File: src/rtl/md_iter_unit_pkg.sv
// Shared definitions for the iterative multiply/divide unit.
package md_iter_unit_pkg;

    // Controller states.
    typedef enum logic [1:0] {
        StIdle = 2'b00,
        StCalc = 2'b01,
        StFix  = 2'b10,
        StDone = 2'b11
    } md_state_e;

    // Divide-by-zero result: every bit of lo takes this value, hi returns the dividend.
    localparam logic DIV0_LO_FILL = 1'b1;

    // Default operand width.
    localparam int unsigned MD_WIDTH_DEFAULT = 32;

endpackage

File: src/rtl/md_sign_fix.sv
// Conditional two's-complement negate; used for operand magnitudes and result signs.
module md_sign_fix #(
    parameter int unsigned WIDTH = 32
) (
    input  logic             neg,
    input  logic [WIDTH-1:0] val,
    output logic [WIDTH-1:0] res
);

    assign res = neg ? ({WIDTH{1'b0}} - val) : val;

endmodule

File: src/rtl/md_iter_unit.sv
// Iterative multiply/divide unit: one bit per cycle on magnitudes, signs applied at the end.
module md_iter_unit #(
    parameter int unsigned WIDTH = 32
) (
    input  logic             clk,
    input  logic             rst,
    input  logic             start,
    input  logic             is_mult,
    input  logic             is_unsigned,
    input  logic [WIDTH-1:0] op_a,
    input  logic [WIDTH-1:0] op_b,
    output logic             busy,
    output logic             done,
    output logic [WIDTH-1:0] hi,
    output logic [WIDTH-1:0] lo
);

    import md_iter_unit_pkg::*;

    localparam int unsigned CW = (WIDTH > 1) ? $clog2(WIDTH) : 1;
    localparam logic [CW-1:0] LAST = CW'(WIDTH - 1);

    md_state_e          state_q, state_d;
    logic [WIDTH-1:0]   a_q, b_q;
    // Multiply: multiplicand magnitude. Divide: divisor magnitude.
    logic [WIDTH-1:0]   mag_q;
    // Multiply: {partial product, remaining multiplier}. Divide: {remainder, dividend/quotient}.
    logic [2*WIDTH-1:0] acc_q;
    logic               is_mult_q, is_unsigned_q;
    logic [CW-1:0]      cnt_q;
    logic [WIDTH-1:0]   hi_q, lo_q;

    logic [WIDTH-1:0]   mag_a, mag_b;
    logic [2*WIDTH-1:0] mul_next, div_next;
    logic [WIDTH:0]     mul_sum, div_shift, div_diff;
    logic               div_ge;
    logic               neg_res, neg_rem;
    logic [2*WIDTH-1:0] prod_fixed;
    logic [WIDTH-1:0]   quo_fixed, rem_fixed;
    logic [WIDTH-1:0]   hi_d, lo_d;

    md_sign_fix #(.WIDTH(WIDTH)) u_mag_a (
        .neg (~is_unsigned & op_a[WIDTH-1]),
        .val (op_a),
        .res (mag_a)
    );

    md_sign_fix #(.WIDTH(WIDTH)) u_mag_b (
        .neg (~is_unsigned & op_b[WIDTH-1]),
        .val (op_b),
        .res (mag_b)
    );

    assign neg_res = ~is_unsigned_q & (a_q[WIDTH-1] ^ b_q[WIDTH-1]);
    assign neg_rem = ~is_unsigned_q & a_q[WIDTH-1];

    md_sign_fix #(.WIDTH(2*WIDTH)) u_fix_prod (
        .neg (neg_res),
        .val (acc_q),
        .res (prod_fixed)
    );

    md_sign_fix #(.WIDTH(WIDTH)) u_fix_quo (
        .neg (neg_res),
        .val (acc_q[WIDTH-1:0]),
        .res (quo_fixed)
    );

    md_sign_fix #(.WIDTH(WIDTH)) u_fix_rem (
        .neg (neg_rem),
        .val (acc_q[2*WIDTH-1:WIDTH]),
        .res (rem_fixed)
    );

    // One iteration step for both operations.
    always_comb begin
        // Shift-add: add multiplicand when the current multiplier bit is set, then shift right.
        mul_sum   = {1'b0, acc_q[2*WIDTH-1:WIDTH]} + {1'b0, (acc_q[0] ? mag_q : {WIDTH{1'b0}})};
        mul_next  = {mul_sum, acc_q[WIDTH-1:1]};
        // Restoring divide: shift next dividend bit into remainder, subtract if it fits.
        div_shift = {acc_q[2*WIDTH-1:WIDTH], acc_q[WIDTH-1]};
        div_ge    = div_shift >= {1'b0, mag_q};
        div_diff  = div_shift - {1'b0, mag_q};
        div_next  = {(div_ge ? div_diff[WIDTH-1:0] : div_shift[WIDTH-1:0]),
                     acc_q[WIDTH-2:0], div_ge};
    end

    // Signed result fix-up, selected by operation and divide-by-zero.
    always_comb begin
        hi_d = hi_q;
        lo_d = lo_q;
        if (is_mult_q) begin
            {hi_d, lo_d} = prod_fixed;
        end else if (b_q == {WIDTH{1'b0}}) begin
            lo_d = {WIDTH{DIV0_LO_FILL}};
            hi_d = a_q;
        end else begin
            lo_d = quo_fixed;
            hi_d = rem_fixed;
        end
    end

    // State register.
    always_ff @(posedge clk or posedge rst) begin
        if (rst) state_q <= StIdle;
        else     state_q <= state_d;
    end

    // Next-state and status outputs.
    always_comb begin
        state_d = state_q;
        busy    = (state_q != StIdle);
        done    = (state_q == StDone);
        unique case (state_q)
            StIdle: if (start) state_d = (!is_mult && op_b == {WIDTH{1'b0}}) ? StFix : StCalc;
            StCalc: if (cnt_q == LAST) state_d = StFix;
            StFix:  state_d = StDone;
            StDone: state_d = StIdle;
            default: state_d = StIdle;
        endcase
    end

    // Operand capture, iteration and result registers.
    always_ff @(posedge clk or posedge rst) begin
        if (rst) begin
            a_q           <= '0;
            b_q           <= '0;
            mag_q         <= '0;
            acc_q         <= '0;
            is_mult_q     <= 1'b0;
            is_unsigned_q <= 1'b0;
            cnt_q         <= '0;
            hi_q          <= '0;
            lo_q          <= '0;
        end else begin
            unique case (state_q)
                StIdle: begin
                    if (start) begin
                        a_q           <= op_a;
                        b_q           <= op_b;
                        is_mult_q     <= is_mult;
                        is_unsigned_q <= is_unsigned;
                        cnt_q         <= '0;
                        mag_q         <= is_mult ? mag_a : mag_b;
                        acc_q         <= {{WIDTH{1'b0}}, (is_mult ? mag_b : mag_a)};
                    end
                end
                StCalc: begin
                    cnt_q <= cnt_q + 1'b1;
                    acc_q <= is_mult_q ? mul_next : div_next;
                end
                StFix: begin
                    hi_q <= hi_d;
                    lo_q <= lo_d;
                end
                default: ;
            endcase
        end
    end

    assign hi = hi_q;
    assign lo = lo_q;

endmodule

File: config.mk
export PLATFORM = asap7
export DESIGN_NAME = md_iter_unit
export DESIGN_NICKNAME = d
export VERILOG_FILES = /design/src/rtl/md_iter_unit_pkg.sv /design/src/rtl/md_sign_fix.sv /design/src/rtl/md_iter_unit.sv
export SDC_FILE = /design/constraint.sdc
export NUM_CORES = 1
export LEC_CHECK = 0
export BUFFER_PORTS_ARGS = -buffer_cell BUFx2_ASAP7_75t_R
export CORE_MARGIN = 2
export CORE_UTILIZATION = 35
export CORNER = TC
export CTS_BUF_LIST = BUFx16f_ASAP7_75t_R
export CTS_CLUSTER_SIZE = 12
export DETAILED_ROUTE_END_ITERATION = 10
export GPL_ROUTABILITY_DRIVEN = 0
export PLACE_DENSITY = 0.64
export SYNTH_ARGS = -nofsm -noshare
export SYNTH_HDL_FRONTEND = slang
export SYNTH_SLANG_ARGS = --single-unit
export TNS_END_PERCENT = 30
File: constraint.sdc
# times in ps, capacitances in fF
create_clock -name clk -period 1020 [get_ports clk]
set_clock_uncertainty 5 [all_clocks]
set_input_delay 204 -clock clk [delete_from_list [all_inputs] [get_ports clk]]
set_output_delay 204 -clock clk [all_outputs]
set_load 2 [all_outputs]
File: asap7_excerpts/config.mk
# From asap7/config.mk (excerpt)
# A value set with ?= is a default, which the design's own settings replace.
export DONT_USE_CELLS          = *x1p*_ASAP7* *xp*_ASAP7*
export DONT_USE_CELLS          += SDF* ICG*
export IO_PLACER_H             ?= M4
export IO_PLACER_V             ?= M5
export PLACE_DENSITY ?= 0.60
export MIN_ROUTING_LAYER       ?= M2
export MIN_CLK_ROUTING_LAYER   ?= M4
export MAX_ROUTING_LAYER       ?= M7
File: asap7_excerpts/tech.lef
# From asap7/lef/asap7_tech_1x_201209.lef (excerpt)
LAYER M1
  TYPE ROUTING ;
  DIRECTION VERTICAL ;
  PITCH 0.036 ;
  WIDTH 0.018 ;
END M1
LAYER M2
  TYPE ROUTING ;
  DIRECTION HORIZONTAL ;
  WIDTH 0.018 ;
  PITCH 0.045 0.036 ;
END M2
LAYER M3
  TYPE ROUTING ;
  DIRECTION VERTICAL ;
  PITCH 0.036 ;
  WIDTH 0.018 ;
END M3
LAYER M4
  TYPE ROUTING ;
  DIRECTION HORIZONTAL ;
  PITCH 0.048 ;
  WIDTH 0.024 ;
END M4
LAYER M5
  TYPE ROUTING ;
  DIRECTION VERTICAL ;
  PITCH 0.048 ;
  WIDTH 0.024 ;
END M5
LAYER M6
  TYPE ROUTING ;
  DIRECTION HORIZONTAL ;
  PITCH 0.064 ;
  WIDTH 0.032 ;
END M6
LAYER M7
  TYPE ROUTING ;
  DIRECTION VERTICAL ;
  PITCH 0.064 ;
  WIDTH 0.032 ;
  TYPE ROUTING ;
  DIRECTION VERTICAL ;
END M7
# From asap7/lef/asap7sc7p5t_28_R_1x_220121a.lef (excerpt)
SITE asap7sc7p5t
  CLASS CORE ;
  SIZE 0.054 BY 0.270 ;
END asap7sc7p5t
File: asap7_excerpts/setRC.tcl
# From asap7/setRC.tcl (excerpt)
# kohm/um and fF/um, for estimates until the routed wires are extracted.
set_layer_rc -layer M2 -resistance 4.62311E-02 -capacitance 1.84542E-01
set_layer_rc -layer M3 -resistance 3.63251E-02 -capacitance 1.53955E-01
set_layer_rc -layer M4 -resistance 2.03083E-02 -capacitance 1.89434E-01
set_layer_rc -layer M5 -resistance 1.93005E-02 -capacitance 1.71593E-01
set_layer_rc -layer M6 -resistance 1.18619E-02 -capacitance 1.76146E-01
set_layer_rc -layer M7 -resistance 1.25311E-02 -capacitance 1.47030E-01
set_wire_rc -signal -resistance 3.23151E-02 -capacitance 1.73323E-01
set_wire_rc -clock -resistance 5.13971E-02 -capacitance 1.44549E-01
File: asap7_excerpts/cells.lib
/* Excerpt of the cell library that the flow read, with its values unchanged. Cells: for some kinds
   of gate, the type with the most total area after synthesis of the first run. Some cells of the
   worst setup path after synthesis of the first run are included. Some of that path's arcs have
   their delay table, with only the index points near the path's slews and loads. Where several
   tables fit an arc's edges, the slowest sets its delay; tables that set no delay on this path are
   left out. Units and nominal conditions, the same in each file, are given once. Other cells,
   attributes and tables are omitted. */
/* asap7/lib/NLDM/asap7sc7p5t_AO_RVT_TT_nldm_211120.lib.gz */
library (asap7sc7p5t_AO_RVT_TT_nldm_211120) {
  delay_model : table_lookup;
  capacitive_load_unit (1,ff);
  leakage_power_unit : "1pW";
  time_unit : "1ps";
  voltage_unit : "1V";
  nom_temperature : 25;
  nom_voltage : 0.7;
  operating_conditions (PVT_0P7V_25C) {
    process : 1;
    temperature : 25;
    voltage : 0.7;
  }
  lu_table_template (delay_template_7x7_x1) {
    variable_1 : input_net_transition;
    variable_2 : total_output_net_capacitance;
  }
  cell (AO21x1_ASAP7_75t_R) {
    area : 0.08748;
    leakage_power () {
      value : 121.333;
    }
    pin (Y) {
      direction : output;
      function : "(A1 * A2) + (B)";
    }
    pin (A1) {
      direction : input;
      capacitance : 0.556025;
      rise_capacitance : 0.556025;
      fall_capacitance : 0.547479;
    }
    pin (A2) {
      direction : input;
      capacitance : 0.57002;
      rise_capacitance : 0.57002;
      fall_capacitance : 0.56961;
    }
    pin (B) {
      direction : input;
      capacitance : 0.570737;
      rise_capacitance : 0.56451;
      fall_capacitance : 0.570737;
    }
  }
  cell (AOI221x1_ASAP7_75t_R) {
    area : 0.20412;
    pin (Y) {
      direction : output;
      function : "(!A1 * !B1 * !C) + (!A1 * !B2 * !C) + (!A2 * !B1 * !C) + (!A2 * !B2 * !C)";
      timing () {
        related_pin : "C";
        timing_sense : negative_unate;
        timing_type : combinational;
        when : "(A1 * !A2 * B1 * !B2)";
        cell_fall (delay_template_7x7_x1) {
          index_1 ("20, 40, 80");
          index_2 ("0.72, 1.44, 2.88");
          values ( \
            "15.0035, 18.9365, 26.2954", \
            "19.8569, 25.0892, 33.3513", \
            "26.7446, 33.8096, 44.9848" \
          );
        }
      }
    }
    pin (A1) {
      direction : input;
      capacitance : 0.882277;
      rise_capacitance : 0.86557;
      fall_capacitance : 0.882277;
    }
    pin (A2) {
      direction : input;
      capacitance : 0.835462;
      rise_capacitance : 0.826787;
      fall_capacitance : 0.835462;
    }
    pin (B1) {
      direction : input;
      capacitance : 0.88196;
      rise_capacitance : 0.869518;
      fall_capacitance : 0.88196;
    }
    pin (B2) {
      direction : input;
      capacitance : 0.841105;
      rise_capacitance : 0.8349;
      fall_capacitance : 0.841105;
    }
    pin (C) {
      direction : input;
      capacitance : 0.869254;
      rise_capacitance : 0.869254;
      fall_capacitance : 0.868518;
    }
  }
}
/* asap7/lib/NLDM/asap7sc7p5t_OA_RVT_TT_nldm_211120.lib.gz */
library (asap7sc7p5t_OA_RVT_TT_nldm_211120) {
  lu_table_template (delay_template_7x7_x1) {
    variable_1 : input_net_transition;
    variable_2 : total_output_net_capacitance;
  }
  cell (OA21x2_ASAP7_75t_R) {
    area : 0.10206;
    pin (Y) {
      direction : output;
      function : "(A1 * B) + (A2 * B)";
      timing () {
        related_pin : "A1";
        timing_sense : positive_unate;
        timing_type : combinational;
        cell_fall (delay_template_7x7_x1) {
          index_1 ("10, 20, 40, 80, 160");
          index_2 ("1.44, 2.88");
          values ( \
            "25.1168, 28.5936", \
            "27.6404, 31.1131", \
            "32.2388, 35.7356", \
            "39.1001, 42.8197", \
            "49.133, 53.105" \
          );
        }
      }
    }
    pin (A1) {
      direction : input;
      capacitance : 0.554684;
      rise_capacitance : 0.547145;
      fall_capacitance : 0.554684;
    }
    pin (A2) {
      direction : input;
      capacitance : 0.584891;
      rise_capacitance : 0.583924;
      fall_capacitance : 0.584891;
    }
    pin (B) {
      direction : input;
      capacitance : 0.572654;
      rise_capacitance : 0.572654;
      fall_capacitance : 0.565111;
    }
  }
}
/* asap7/lib/NLDM/asap7sc7p5t_SEQ_RVT_TT_nldm_220123.lib */
library (asap7sc7p5t_SEQ_RVT_TT_nldm_220123) {
  cell (DFFASRHQNx1_ASAP7_75t_R) {
    area : 0.37908;
    leakage_power () {
      value : 288.555;
    }
    pin (QN) {
      direction : output;
      function : "IQN";
    }
    pin (CLK) {
      direction : input;
      capacitance : 0.462899;
      rise_capacitance : 0.462899;
      fall_capacitance : 0.461096;
    }
    pin (D) {
      direction : input;
      capacitance : 0.561679;
      rise_capacitance : 0.561679;
      fall_capacitance : 0.558755;
    }
    pin (RESETN) {
      direction : input;
      capacitance : 0.73979;
      rise_capacitance : 0.73979;
      fall_capacitance : 0.737324;
    }
    pin (SETN) {
      direction : input;
      capacitance : 1.07945;
      rise_capacitance : 1.07724;
      fall_capacitance : 1.07945;
    }
    ff (IQN,IQNN) {
      clear : "!SETN";
      clocked_on : "CLK";
      next_state : "!D";
      preset : "!RESETN";
    }
  }
}
/* asap7/lib/NLDM/asap7sc7p5t_SIMPLE_RVT_TT_nldm_211120.lib.gz */
library (asap7sc7p5t_SIMPLE_RVT_TT_nldm_211120) {
  lu_table_template (delay_template_7x7_x1) {
    variable_1 : input_net_transition;
    variable_2 : total_output_net_capacitance;
  }
  cell (FAx1_ASAP7_75t_R) {
    area : 0.20412;
    pin (CON) {
      direction : output;
      function : "(!A * !B) + (!A * !CI) + (!B * !CI)";
      timing () {
        related_pin : "B";
        timing_sense : negative_unate;
        timing_type : combinational;
        when : "(!A * CI)";
        cell_rise (delay_template_7x7_x1) {
          index_1 ("20, 40, 80");
          index_2 ("0.72, 1.44, 2.88, 5.76");
          values ( \
            "25.1712, 31.0582, 42.4856, 65.0766", \
            "31.3969, 37.3889, 48.8179, 71.462", \
            "40.8673, 48.7859, 62.1696, 84.9943" \
          );
        }
      }
    }
    pin (SN) {
      direction : output;
      function : "(A * B * !CI) + (A * !B * CI) + (!A * B * CI) + (!A * !B * !CI)";
    }
    pin (A) {
      direction : input;
      capacitance : 1.82696;
      rise_capacitance : 1.82329;
      fall_capacitance : 1.82696;
    }
    pin (B) {
      direction : input;
      capacitance : 1.99671;
      rise_capacitance : 1.99586;
      fall_capacitance : 1.99671;
    }
    pin (CI) {
      direction : input;
      capacitance : 1.49446;
      rise_capacitance : 1.4923;
      fall_capacitance : 1.49446;
    }
  }
  cell (XNOR2x2_ASAP7_75t_R) {
    area : 0.16038;
    leakage_power () {
      value : 236.537;
    }
    pin (Y) {
      direction : output;
      function : "(A * B) + (!A * !B)";
      timing () {
        related_pin : "B";
        timing_sense : positive_unate;
        timing_type : combinational;
        when : "A";
        cell_fall (delay_template_7x7_x1) {
          index_1 ("5, 10");
          index_2 ("1.44, 2.88");
          values ( \
            "26.1563, 29.7694", \
            "27.3931, 31.0147" \
          );
        }
      }
    }
    pin (A) {
      direction : input;
      capacitance : 0.972655;
      rise_capacitance : 0.968393;
      fall_capacitance : 0.972655;
    }
    pin (B) {
      direction : input;
      capacitance : 0.940348;
      rise_capacitance : 0.940348;
      fall_capacitance : 0.83577;
    }
  }
}
After elaboration in Yosys (flattened, before gate mapping). Index checks and enable logic that the tools add are counted.

Add/subtract/negate cells: 8. $lt $le $gt $ge: 1. Eq/ne operators: 6. Muxes and demuxes: 22. Bitwise operators: 7. Reductions and logical operators: 10.

Operator list (number): 32-bit 2-to-1 mux (12); 64-bit 2-to-1 mux (3); 64-bit one-hot mux with 2 select lines (1); 1-bit by 32-bit subtractor with 32-bit output (first input constant) (4); 32-bit logical NOT (2); 1-bit by 64-bit subtractor with 64-bit output (first input constant) (1); 32-bit by 32-bit adder with 33-bit output (1); 33-bit by 32-bit greater-or-equal comparator with 1-bit output (1); 32-bit subtractor (1); 5-bit one-hot mux with 2 select lines (1); 2-bit one-hot mux with 4 select lines (1); 2-bit 2-to-1 mux (3); 2-bit AND reduction (3); 5-bit by 1-bit adder with 5-bit output (second input constant) (1); 5-bit equality test (second input constant) (1); 5-bit 2-to-1 mux (1); 1-bit bitwise AND (4); 2-bit equality test (second input constant) (2); 2-bit inequality test (second input constant) (2); 2-bit nonzero test (2); 2-bit by 1-bit equality test with 1-bit output (second input constant) (1); 2-bit logical NOT (1); 1-bit NOT (2); 1-bit logical AND (1); 2 further kinds (2).

Bits in registers: 233. Input bits: 69. Output and inout port bits: 66.

Longest topological paths before layout. Gate-level depths: netlist of the first run.

Depth after elaboration: 6. Mapped depth: 17.

Cells and area by module. A second synthesis of the first run with hierarchy kept.

Cell total of the unflattened synthesis: 2760. Area, all modules: 352.297 µm².

By module, submodules not included: md_iter_unit (instances 1, cells each 2103, area each 270.838 µm², sequential area each 88.326 µm²); md_sign_fix at u_fix_quo ... (instances 4, cells each 104, area each 13.297 µm², sequential area each 0.000 µm²); md_sign_fix at u_fix_prod (instances 1, cells each 241, area each 28.271 µm², sequential area each 0.000 µm²).

Least setup slack after synthesis of the first run. Ideal clock, no wire load.

Path type: reg2reg. From: register acc_q[0]. To: register acc_q[51]. Library setup time: 8.5 ps. Arrival time: 627.6 ps. Required time: 1006.5 ps. Setup slack: 378.8 ps. Cell stages (with the launch flop): 18. Cell sequence: DFFASRHQNx1 -> BUFx2 -> BUFx2 -> BUFx2 -> BUFx2 -> BUFx2 -> BUFx2 -> OR3x1 -> FAx1 -> AND4x1 -> AOI221x1 -> OA21x2 -> OR4x1 -> AND3x1 -> OA21x2 -> XNOR2x2 -> AO32x1 -> AO21x1.

Longest elaborated chain between the ends: 4.

RTL lines: from (decl) (RTL line md_iter_unit.sv:28) `logic [2*WIDTH-1:0] acc_q;`; from (signal assigned) (RTL line md_iter_unit.sv:145) `acc_q <= {{WIDTH{1'b0}}, (is_mult ? mag_b : mag_a)};`; from (signal assigned) (RTL line md_iter_unit.sv:150) `acc_q <= is_mult_q ? mul_next : div_next;`; 32-bit 2-to-1 mux (RTL line md_iter_unit.sv:78) `mul_sum = {1'b0, acc_q[2*WIDTH-1:WIDTH]} + {1'b0, (acc_q[0] ? mag_q : {WIDTH{1'b0}})};`; 32-bit by 32-bit adder with 33-bit output (RTL line md_iter_unit.sv:78); 64-bit 2-to-1 mux (RTL line md_iter_unit.sv:150); 64-bit one-hot mux with 2 select lines (RTL line md_iter_unit.sv:136) `unique case (state_q)`.

No other way between the ends. A chain may end at the register's enable or synchronous reset.

Worst setup path after layout of the first run.
From: input op_b[3]. To: register state_q[1].

Longest elaborated chain between the ends: 5.

RTL lines: from (decl) (RTL line md_iter_unit.sv:11) `input logic [WIDTH-1:0] op_b,`; 32-bit logical NOT (RTL line md_iter_unit.sv:115) `StIdle: if (start) state_d = (!is_mult && op_b == {WIDTH{1'b0}}) ? StFix : StCalc;`; 1-bit logical AND (RTL line md_iter_unit.sv:115); 2-bit 2-to-1 mux (2 in series) (RTL line md_iter_unit.sv:115); 2-bit one-hot mux with 4 select lines (RTL line md_iter_unit.sv:114) `unique case (state_q)`; to (signal assigned) (RTL line md_iter_unit.sv:105) `if (rst) state_q <= StIdle;`; to (signal assigned) (RTL line md_iter_unit.sv:106) `else state_q <= state_d;`; to (decl) (RTL line md_iter_unit.sv:23) `md_state_e state_q, state_d;`.

No other way between the ends. The select of a mux whose other input is x is not followed.

Use of the excerpt's cells after synthesis of the first run.
Instances and area: DFFASRHQNx1 (number 233, area 88.326 µm²); XNOR2x2 (number 228, area 36.567 µm²); AO21x1 (number 228, area 19.945 µm²); OA21x2 (number 169, area 17.248 µm²); AOI221x1 (number 5, area 1.021 µm²); FAx1 (number 2, area 0.408 µm²); types not in the excerpt (34) (number 1643, area 157.391 µm²); all cells (number 2508, area 320.906 µm²).

Cell delays on the worst setup path before layout of the first run. Ideal clock, no wire load.

Path type: reg2reg. Clock arrival at the launching flip-flop: 0.0 ps.

Arcs: DFFASRHQNx1 (pins CLK to QN, edge in and out rise to fall, input slew 0.0 ps, load capacitance 0.53 fF, cell delay 49.1 ps); BUFx2 (pins A to Y, edge in and out fall to fall, input slew 19.5 ps, load capacitance 3.91 fF, cell delay 28.5 ps); BUFx2 (pins A to Y, edge in and out fall to fall, input slew 17.8 ps, load capacitance 9.72 fF, cell delay 37.9 ps); BUFx2 (pins A to Y, edge in and out fall to fall, input slew 36.6 ps, load capacitance 8.35 fF, cell delay 41.9 ps); BUFx2 (pins A to Y, edge in and out fall to fall, input slew 32.5 ps, load capacitance 8.07 fF, cell delay 40.1 ps); BUFx2 (pins A to Y, edge in and out fall to fall, input slew 31.5 ps, load capacitance 6.87 fF, cell delay 37.7 ps); BUFx2 (pins A to Y, edge in and out fall to fall, input slew 27.6 ps, load capacitance 8.78 fF, cell delay 39.7 ps); OR3x1 (pins C to Y, edge in and out fall to fall, input slew 33.7 ps, load capacitance 2.54 fF, cell delay 41.8 ps); FAx1 (pins B to CON, edge in and out fall to rise, input slew 24.5 ps, load capacitance 2.62 fF, cell delay 41.8 ps); AND4x1 (pins D to Y, edge in and out rise to rise, input slew 67.8 ps, load capacitance 1.91 fF, cell delay 44.0 ps); AOI221x1 (pins C to Y, edge in and out rise to fall, input slew 25.6 ps, load capacitance 2.60 fF, cell delay 26.8 ps); OA21x2 (pins A1 to Y, edge in and out fall to fall, input slew 48.8 ps, load capacitance 2.12 fF, cell delay 35.4 ps); OR4x1 (pins A to Y, edge in and out fall to fall, input slew 14.5 ps, load capacitance 1.56 fF, cell delay 38.2 ps); AND3x1 (pins C to Y, edge in and out fall to fall, input slew 20.0 ps, load capacitance 1.53 fF, cell delay 23.5 ps); OA21x2 (pins A1 to Y, edge in and out fall to fall, input slew 13.6 ps, load capacitance 0.84 fF, cell delay 24.6 ps); XNOR2x2 (pins B to Y, edge in and out fall to fall, input slew 9.3 ps, load capacitance 0.46 fF, cell delay 24.8 ps); AO32x1 (pins A3 to Y, edge in and out fall to fall, input slew 8.7 ps, load capacitance 0.57 fF, cell delay 30.2 ps); AO21x1 (pins B to Y, edge in and out fall to fall, input slew 11.0 ps, load capacitance 0.56 fF, cell delay 21.6 ps).

Arrival time: 627.6 ps. Required time: 1006.5 ps. Setup slack: 378.8 ps.

==> metrics.csv, run 1 <==
metric,value,unit
# fillers,4572,
total number of vias,25500,
Initial DRC Count,680,
required time worst endpoint,1070,ps
Slew @ Worst Pin,334,ps
crit-path max cell delay,66,ps
most frequent cells in the layout,"DFFASRHQNx1, TIEHIx1, XNOR2x2, AO21x1, NAND2x1",
WL final,9580,um
sequential area share after synthesis,27.5,%
reg-to-reg startpoint,acc_q[37],
core area,905,um^2
R2R cell count,10,
vias per std cell,8.53,
register clock-pin slew on the reported worst setup and hold paths,11,ps
dpl hpwl,7210,um
"area leader, netlist",DFFASRHQNx1,
fmax,1600,MHz
CTS tree,built,
crit path from,op_b[3],
Synth Register Bits,233,
maximum vdd drop,3100,uV
DP Worst Slack,327,ps
Final Setup Violations,0,
area of the die,0.00118,mm^2
vias in the first global route,21100,
total negative slack,0,ps
crit path max fanout,8,
GR Util All Layers,9.32,%
"Slowest-stage cell, CP",OR4x1,
Setup Crit Path Kind,input pin to flop,
CP Launch Type,input pin,
TritonRoute pass-1 iters,4,
CTS Buf Count,23,
minimum clock period,626,ps
Slew HR,-4.29,%
R2R setup slack,396,ps
"Hold-fix buffers, CTS",0,
I/O Buffers,134,
Pleak,250,nW
crit path capture type,flop,
largest net degree at the start of global routing,127,
routed len/inst,3.20,um
Max-Cap Viols,0,
Final Hold Fails,0,
final period utilization,61.4,%
synth top area cells,"DFFASRHQNx1, XNOR2x2, AO21x1",
Hold WC Path Type,flop to flop,
Mapped Avg Cell Area,0.128,um^2
crit path DAT,676,ps
ant diodes,0,
critical path's most frequent cell,OR4x1,
CTS resizes,0,
Mapped Area,321,um^2
CP Cell Sequence,"BUFx2, OR5x1, OR4x1, OR4x1, OR4x1, OR4x1, OR3x1, OR4x1, INVx1, AO21x1, OA211x2",
FP Rows,111,
layout overhead on the synthesized area,7.40,%
asr flop ratio synth,100,%
cells after synthesis,2508,
Clock Sink Count,233,
die width,34.3,um
Post-route DRC,0,
Post-DRT Antenna Nets,0,
first-pass GRT wire length,13700,um
Initial Utilization,35.5,%
share of layout cells above drive strength 1,37.3,%
Ys Warns,1,
failing checks,max-slew violations,
Most used DFF post-synth,DFFASRHQNx1,
Pins Over Slew Limit,21,
Worst Setup EP,state_q[1],
Synth cell types,40,
pwr/cell area,8330,mW/mm^2
reg2reg end,acc_q[62],
Die Y-Extent,34.3,um
hold path depth,1,
root buffer cell,BUFx16f,
H-Tree Depth,1,
Top-Level Pins,135,
area share of the largest cell type after synthesis,27.5,%
clock buffer depth,3,
"Setup Fix Bufs, Post-CTS",0,
Setup WS post-layout,394,ps
Layout Nets,2789,
"Clk Latency, worst-skew pair",81,ps
outcome,"complete, but fails checks",
remaining global-route overflow,0,
unrepaired setup endpoints after global routing,no,
==> through the flow <==
| step | utilization [%] | cells | total power [mW] | hold slack (ps) | area (um^2) |
|---|---|---|---|---|---|
| 2_1_floorplan | - | 2740 | 2.32 | 49.8 | 331 |
| 3_3_place_gp | 37.2 | 2970 | 2.58 | 51.9 | 336 |
| 3_5_place_dp | 37.2 | 2970 | 2.58 | 52.3 | 336 |
| 4_1_cts | 38.0 | 2995 | 2.85 | 52.0 | 344 |
| 5_1_grt | 38.1 | 2996 | 2.96 | 53.3 | 345 |
| 6_report | 38.1 | 2996 | 2.87 | 51.6 | 345 |
==> sequential cells by signal (all words and copies together), names as in the netlist <==
| name | flops |
|---|---|
| hi | 32 |
| is_mult_q | 1 |
| mag_q | 32 |
| lo | 32 |
| acc_q | 64 |
| a_q | 32 |
| state_q | 2 |
| cnt_q | 5 |
| b_q | 32 |
| is_unsigned_q | 1 |
==> worst max-delay path, delay by kind of cell <==
family / cells / cell delay (ps)
buffers and inverters: 2 / 38
AOI/OAI and AO/OA: 2 / 46
and+or+nand+nor: 7 / 381
==> routing by layer <==
layer	wire, um	GRT usage (%)	part of all wire, %
M4	1130	2.43	12
M5	226	1.61	2.4
M6	7	0	0.073
M3	4640	18.9	48
M2	3570	22.2	37
M7	0	0	0
==> worst min-delay path by stage <==
stage,slack (ps),end,from
after floorplan,50,hi[13],hi[13]
after global placement,52,lo[26],lo[26]
after detailed placement,52,lo[26],lo[26]
after CTS,52,lo[26],lo[26]
after global routing,53,lo[21],lo[21]
final,52,lo[23],lo[23]
==> Yosys cell counts, types with 14 or more instances <==
library cell / instances
DFFASRHQNx1: 233
AO21x1: 228
XNOR2x2: 228
NAND2x1: 214
BUFx2: 200
INVx1: 174
OA21x2: 169
AND2x2: 152
NOR2x1: 100
OA211x2: 98
OR3x1: 94
AND3x1: 77
OR2x2: 72
AND4x1: 48
AO32x1: 43
AOI22x1: 42
AOI21x1: 41
OAI21x1: 41
XOR2x2: 38
MAJx2: 34
AO221x1: 28
OR4x1: 23
AO22x1: 21
OA22x2: 14
OR5x1: 14
==> cells by family (layout without fill, tap and decap cells) <==
kind of cell | count (synthesis) | count (layout) | share of synthesized area [%]
AO/OA/AOI/OAI | 774 | 774 | 27.3
AND/OR/NAND/NOR | 823 | 823 | 23.4
flip-flops | 233 | 233 | 27.5
other | 1 | 233 | 0.0136
adder cells (fa/ha/maj) | 36 | 36 | 1.52
buffers and inverters | 374 | 352 | 6.92
XOR/XNOR | 267 | 267 | 13.3
==> report_power, final <==
part / leakage (nW) / internal (mW) / switching [mW]
sequential: 41.8 / 0.466 / 0.225
combinational: 196 / 0.965 / 0.945
clock: 12.3 / 0.157 / 0.114
==> area by class of cell <==
| class | count | area (um^2) | area share (%) |
|---|---|---|---|
| tie cells | 233 | 10.2 | 2.96 |
| repair buffers | 153 | 12.1 | 3.50 |
| well taps | 278 | 8.11 | 2.35 |
| clock inverters | 2 | 0.554 | 0.161 |
| multi-input cells | 1900 | 210 | 61.0 |
| inverters | 174 | 7.68 | 2.23 |
| flip-flops and latches | 233 | 88.3 | 25.6 |
| clock buffers | 23 | 7.38 | 2.14 |
Note: power is estimated with default switching activity, not from simulation.
==> run 2, diff against run 1 <==
- PLACE_DENSITY: 0.64 -> 0.66
- clock period: 1020 -> 570 ps (I/O delays scaled with it)
==> metrics.csv, run 2 (synthesis gave the netlist of run 1 again) <==
metric,value,unit,change
GR Util All Layers,9.37,%,+0.049 points
outcome,completed,,
clock buffer depth,3,,unchanged
Initial Utilization,35.5,%,unchanged
core area,905,um^2,unchanged
total number of vias,25900,,+1.4%
TritonRoute pass-1 iters,4,,unchanged
Pins Over Slew Limit,0,,-100%
Hold WC Path Type,input pin to asynchronous set/reset pin,,
"Clk Latency, worst-skew pair",82,ps,about the same
layout overhead on the synthesized area,9.95,%,
power share of the clock group,9.3,%,about the same
WL final,9620,um,+0.41%
maximum vdd drop,5140,uV,+66%
Top-Level Pins,135,,unchanged
most used routing layer,M2,,
fin area,353,um^2,+2.4%
Sw Ratio,44.4,%,-0.29 points
GRT M2 Usage,22.2,%,-0.074 points
CP Buf/Inv Count,0,,-2
remaining global-route overflow,0,,unchanged
FP Rows,111,,unchanged
Setup Crit Path Kind,flop to flop,,
crit path max fanout,11,,+3
Final Hold Fails,0,,unchanged
final period utilization,94.1,%,
Final Setup Violations,0,,unchanged
Post-route DRC,0,,unchanged
Net Sw Power,2.33,mW,+81%
kind of cell adding the most delay to the critical path,simple AND/OR/NAND/NOR gates,,
required time worst endpoint,633,ps,-437 ps
Die Y-Extent,34.3,um,unchanged
crit-path max cell delay,70,ps,+5 ps
share of layout cells above drive strength 1,39.4,%,+2.1 points
Clock Sink Count,233,,unchanged
fmax,1870,MHz,
hold slack final,37.9,ps,-13.6 ps
"Setup Fix Bufs, Post-CTS",0,,unchanged
P_int,2.91,mW,+83%
"Hold-fix buffers, CTS",0,,unchanged
minimum clock period,536,ps,
GR Util M3,19.0,%,+0.054 points
pwr/cell area,14800,mW/mm^2,+78%
dpl hpwl,7470,um,+3.6%
Slew HR,3.64,%,+7.9 points
H-Tree Depth,1,,unchanged
crit path capture type,flop,,
I/O Buffers,134,,unchanged
M4 Use GR,2.53,%,+0.097 points
total negative slack,0,ps,unchanged
Sequential Power Share,21.0,%,-3.1 points
Biggest register,acc_q,,
largest net degree at the start of global routing,89,,-30%
combinational power share,69.7,%,+3.2 points
Max-Cap Viols,0,,unchanged
Pleak,262,nW,+5.0%
Post-DRT Antenna Nets,0,,unchanged
routed len/inst,3.11,um,-2.7%
vias per std cell,8.38,,-1.7%
unrepaired setup endpoints after global routing,no,,
CTS resizes,0,,unchanged
CP Launch Type,flop,,
area of the die,0.00118,mm^2,unchanged
crit path DAT,599,ps,-77 ps
CTS tree,built,,
first-pass GRT wire length,13800,um,+0.72%
"Slowest-stage cell, CP",DFFASRHQNx1,,
CP Cell Sequence,"AND5x1, AND5x1, AND5x1, AND3x1, AND3x1, AND4x1, AND3x1, NOR2x1, OR4x1, AND3x1",,
max FFs per register,64,,unchanged
register clock-pin slew on the reported worst setup and hold paths,12,ps,about the same
CTS Buf Count,23,,unchanged
Layout Nets,2885,,+3.4%
DP Area,345,um^2,+2.6%
die width,34.3,um,unchanged
Initial DRC Count,773,,+14%
critical path's most frequent cell,AND3x1,,
most frequent cells in the layout,"DFFASRHQNx1, TIEHIx1, XNOR2x2, AO21x1, NAND2x1",,
vias in the first global route,21600,,+2.2%
ant diodes,0,,unchanged
root buffer cell,BUFx16f,,
Slew @ Worst Pin,308,ps,-25.4 ps
==> run 2: cell types whose count changed in the layout (fill, tap and decap cells not counted) <==
cell    before  now
BUFx24       1    0
INVx4        1    0
BUFx3       14  108
BUFx6f       3    7
BUFx10       1    0
INVx6        1    2
==> run 2: through the flow <==
step / util (%) / std cells / power [mW] / setup WS [ps]
floorplan: - / 2740 / 4.14 / -71.2
global placement: 38.1 / 3067 / 4.70 / 1.38
detailed placement: 38.1 / 3067 / 4.71 / 0.636
CTS: 39.0 / 3092 / 5.20 / 41.3
global route: 39.0 / 3092 / 5.39 / 28.2
finish: 39.0 / 3092 / 5.24 / 33.9
==> run 2: worst register-to-register path: stages, from the launching register on <==
cell and delay [ps]:
DFFASRHQNx1 70, AND5x1 57, AND5x1 57, AND5x1 55
AND3x1 64, AND3x1 70, AND4x1 47, AND3x1 32
NOR2x1 12, OR4x1 42, AND3x1 18
==> run 2: layer usage <==
layer  up-vias  part of all wire, %  routed length, um
M2       14600                   36               3490
M7           -                    0                  0
M1        9128                    -                  -
M6           0                    0                  0
M5           0                  2.8                274
M4         166                   12               1190
M3        1982                   48               4660
==> run 2: final timing paths <==
check | from | endpoint | slack, ps | cells after the start
worst max-delay path | acc_q[4] | hi[21] | 34 | 10
worst min-delay path | rst | lo[22] | 38 | 2
worst max register to register | acc_q[4] | hi[21] | 34 | 10
worst min register to register | lo[23] | lo[23] | 52 | 1
max in group asynchronous | rst | mag_q[3] | 319 | 3
min in group clk | lo[23] | lo[23] | 52 | 1
==> run 2: area by class of cell <==
| type | instances | area, um^2 |
|---|---|---|
| Clock buffer | 23 | 7.38 |
| Clock inverter | 2 | 0.554 |
| Fill cell | 4544 | 552 |
| Inverter | 174 | 7.71 |
| Multi-Input combinational cell | 1900 | 210 |
| Sequential cell | 233 | 88.3 |
| Tap cell | 278 | 8.11 |
| Tie cell | 233 | 10.2 |
| Timing Repair Buffer | 249 | 20.2 |
==> run 2: power groups by stage <==
stage               sequential, mW  combinational [mW]  clock (mW)
finish                        1.10                3.65       0.486
global route                  1.11                3.78       0.504
CTS                           1.10                3.62       0.489
detailed placement            1.11                3.61           0
global placement              1.11                3.60           0
floorplan                     1.00                3.14           0
==> run 3, diff against run 2 <==
- PLACE_DENSITY: 0.66 -> 0.64
- clock period: 570 -> 607 ps (I/O delays scaled with it)
==> metrics.csv, run 3 (synthesis gave the netlist of run 1 again) <==
metric,value,unit,change
outcome,completed,,
pwr/cell area,13900,mW/mm^2,-6.1%
unrepaired setup endpoints after global routing,no,,
remaining global-route overflow,0,,unchanged
CP Cell Sequence,"BUFx3, INVx1, BUFx6f, OA21x2, OR3x1, AO22x1, OR4x1, AO31x2, AND2x2, OA22x2, OA22x2, OAI21x1",,
Hold WC Path Type,input pin to asynchronous set/reset pin,,
DP Worst Slack,18.3,ps,+17.7 ps
layout overhead on the synthesized area,9.04,%,
"Clk Latency, worst-skew pair",80,ps,-2 ps
area of the die,0.00118,mm^2,unchanged
H-Tree Depth,1,,unchanged
dpl hpwl,7340,um,-1.7%
kind of cell adding the most delay to the critical path,compound AO/OA/AOI/OAI gates,,
GR Util All Layers,9.37,%,about the same
minimum clock period,543,ps,+7.15 ps
Pins Over Slew Limit,0,,unchanged
Non-Filler Instances,3055,,-1.2%
max FFs per register,64,,unchanged
"Setup Fix Bufs, Post-CTS",0,,unchanged
Top-Level Pins,135,,unchanged
maximum vdd drop,4500,uV,-12%
critical path's most frequent cell,OA22x2,,
Final Total Pwr,4.88,mW,-6.9%
vias per std cell,8.48,,+1.2%
Top Metal Used,M5,,
vias in the first global route,21600,,+0.16%
I/O Buffers,134,,unchanged
Pleak,258,nW,-1.6%
Layout Nets,2847,,-1.3%
Max-Cap Viols,0,,unchanged
register clock-pin slew on the reported worst setup and hold paths,12,ps,about the same
routed len/inst,3.15,um,+1.4%
largest net degree at the start of global routing,109,,+22%
crit path max fanout,44,,+33
Slew HR,17.2,%,+14 points
CP Launch Type,flop,,
WL M4,1080,um,-8.7%
DP Area,342,um^2,-0.86%
placed insts,3029,,-1.2%
Die Y-Extent,34.3,um,unchanged
fmax,1840,MHz,-1.3%
Initial Utilization,35.5,%,unchanged
Final Setup Violations,0,,unchanged
crit-path max cell delay,85,ps,+14 ps
Setup WS post-layout,63.7,ps,+29.8 ps
crit path capture type,flop,,
"Hold-fix buffers, CTS",0,,unchanged
DRT M2 WL,3610,um,+3.3%
most frequent cells in the layout,"DFFASRHQNx1, TIEHIx1, XNOR2x2, AO21x1, NAND2x1",,
WL final,9640,um,+0.21%
total negative slack,0,ps,unchanged
share of layout cells above drive strength 1,38.6,%,-0.81 points
Post-DRT Antenna Nets,0,,unchanged
root buffer cell,BUFx16f,,
final period utilization,89.5,%,-4.6 points
FP Rows,111,,unchanged
required time worst endpoint,654,ps,+21 ps
"Slowest-stage cell, CP",DFFASRHQNx1,,
Final Hold Fails,0,,unchanged
M3 wire len,4630,um,-0.77%
crit path DAT,590,ps,-9 ps
ant diodes,0,,unchanged
core area,905,um^2,unchanged
CTS tree,built,,
Clock Sink Count,233,,unchanged
Setup Crit Path Kind,flop to flop,,
Biggest register,acc_q,,
Initial DRC Count,718,,-7.1%
total number of vias,25900,,-0.058%
clock buffer depth,3,,unchanged
fin area,350,um^2,-0.83%
CP Buf/Inv Count,3,,+3
first-pass GRT wire length,13800,um,+0.25%
Slew @ Worst Pin,265,ps,-43.5 ps
die width,34.3,um,unchanged
Post-route DRC,0,,unchanged
TritonRoute pass-1 iters,5,,+1
CTS resizes,0,,unchanged
CTS Buf Count,23,,unchanged
==> run 3: final cells by class <==
type	count	area, um^2
timing repair buffer	211	17.3
sequential	233	88.3
fill	4622	555
clock buffer	23	7.38
tie	233	10.2
multi-input combinational	1900	210
tap	278	8.11
inverter	174	7.71
clock inverter	3	0.583
==> run 3: worst register-to-register path, stage delays in order (launching register included) <==
cell         delay [ps]
DFFASRHQNx1          85
BUFx3                69
INVx1                44
BUFx6f               36
OA21x2               40
OR3x1                33
AO22x1               32
OR4x1                50
AO31x2               31
AND2x2               27
OA22x2               27
OA22x2               29
OAI21x1               8
==> run 3: routing by layer <==
metal  vias up  track usage, %
M1        9053               -
M2       14800            22.4
M3        1848            18.7
M4         162            2.31
M5           0            2.12
M6           0               0
M7           -               0
==> run 3: path summary, 6_finish.rpt <==
kind / cells past startpoint / slack, ps / from / to
min in group clk: 1 / 52 / lo[7] / lo[7]
min reg2reg: 1 / 52 / lo[7] / lo[7]
min: 2 / 50 / rst / lo[8]
max in group asynchronous: 3 / 371 / rst / mag_q[10]
max reg2reg: 12 / 64 / acc_q[0] / acc_q[63]
max: 12 / 64 / acc_q[0] / acc_q[63]
==> run 3: report_power, final <==
part           switching, mW  internal, mW  leakage [nW]
Sequential             0.278         0.782          41.8
Combinational           1.69          1.67           204
Clock                  0.194         0.263          12.3
==> run 3: metrics by stage <==
| stage | utilization, % | hold WS, ps |
|---|---|---|
| after floorplan | - | 49.8 |
| after global placement | 37.8 | 51.5 |
| after detailed placement | 37.8 | 52.0 |
| after CTS | 38.7 | 45.7 |
| after global routing | 38.7 | 47.7 |
| final | 38.7 | 49.8 |
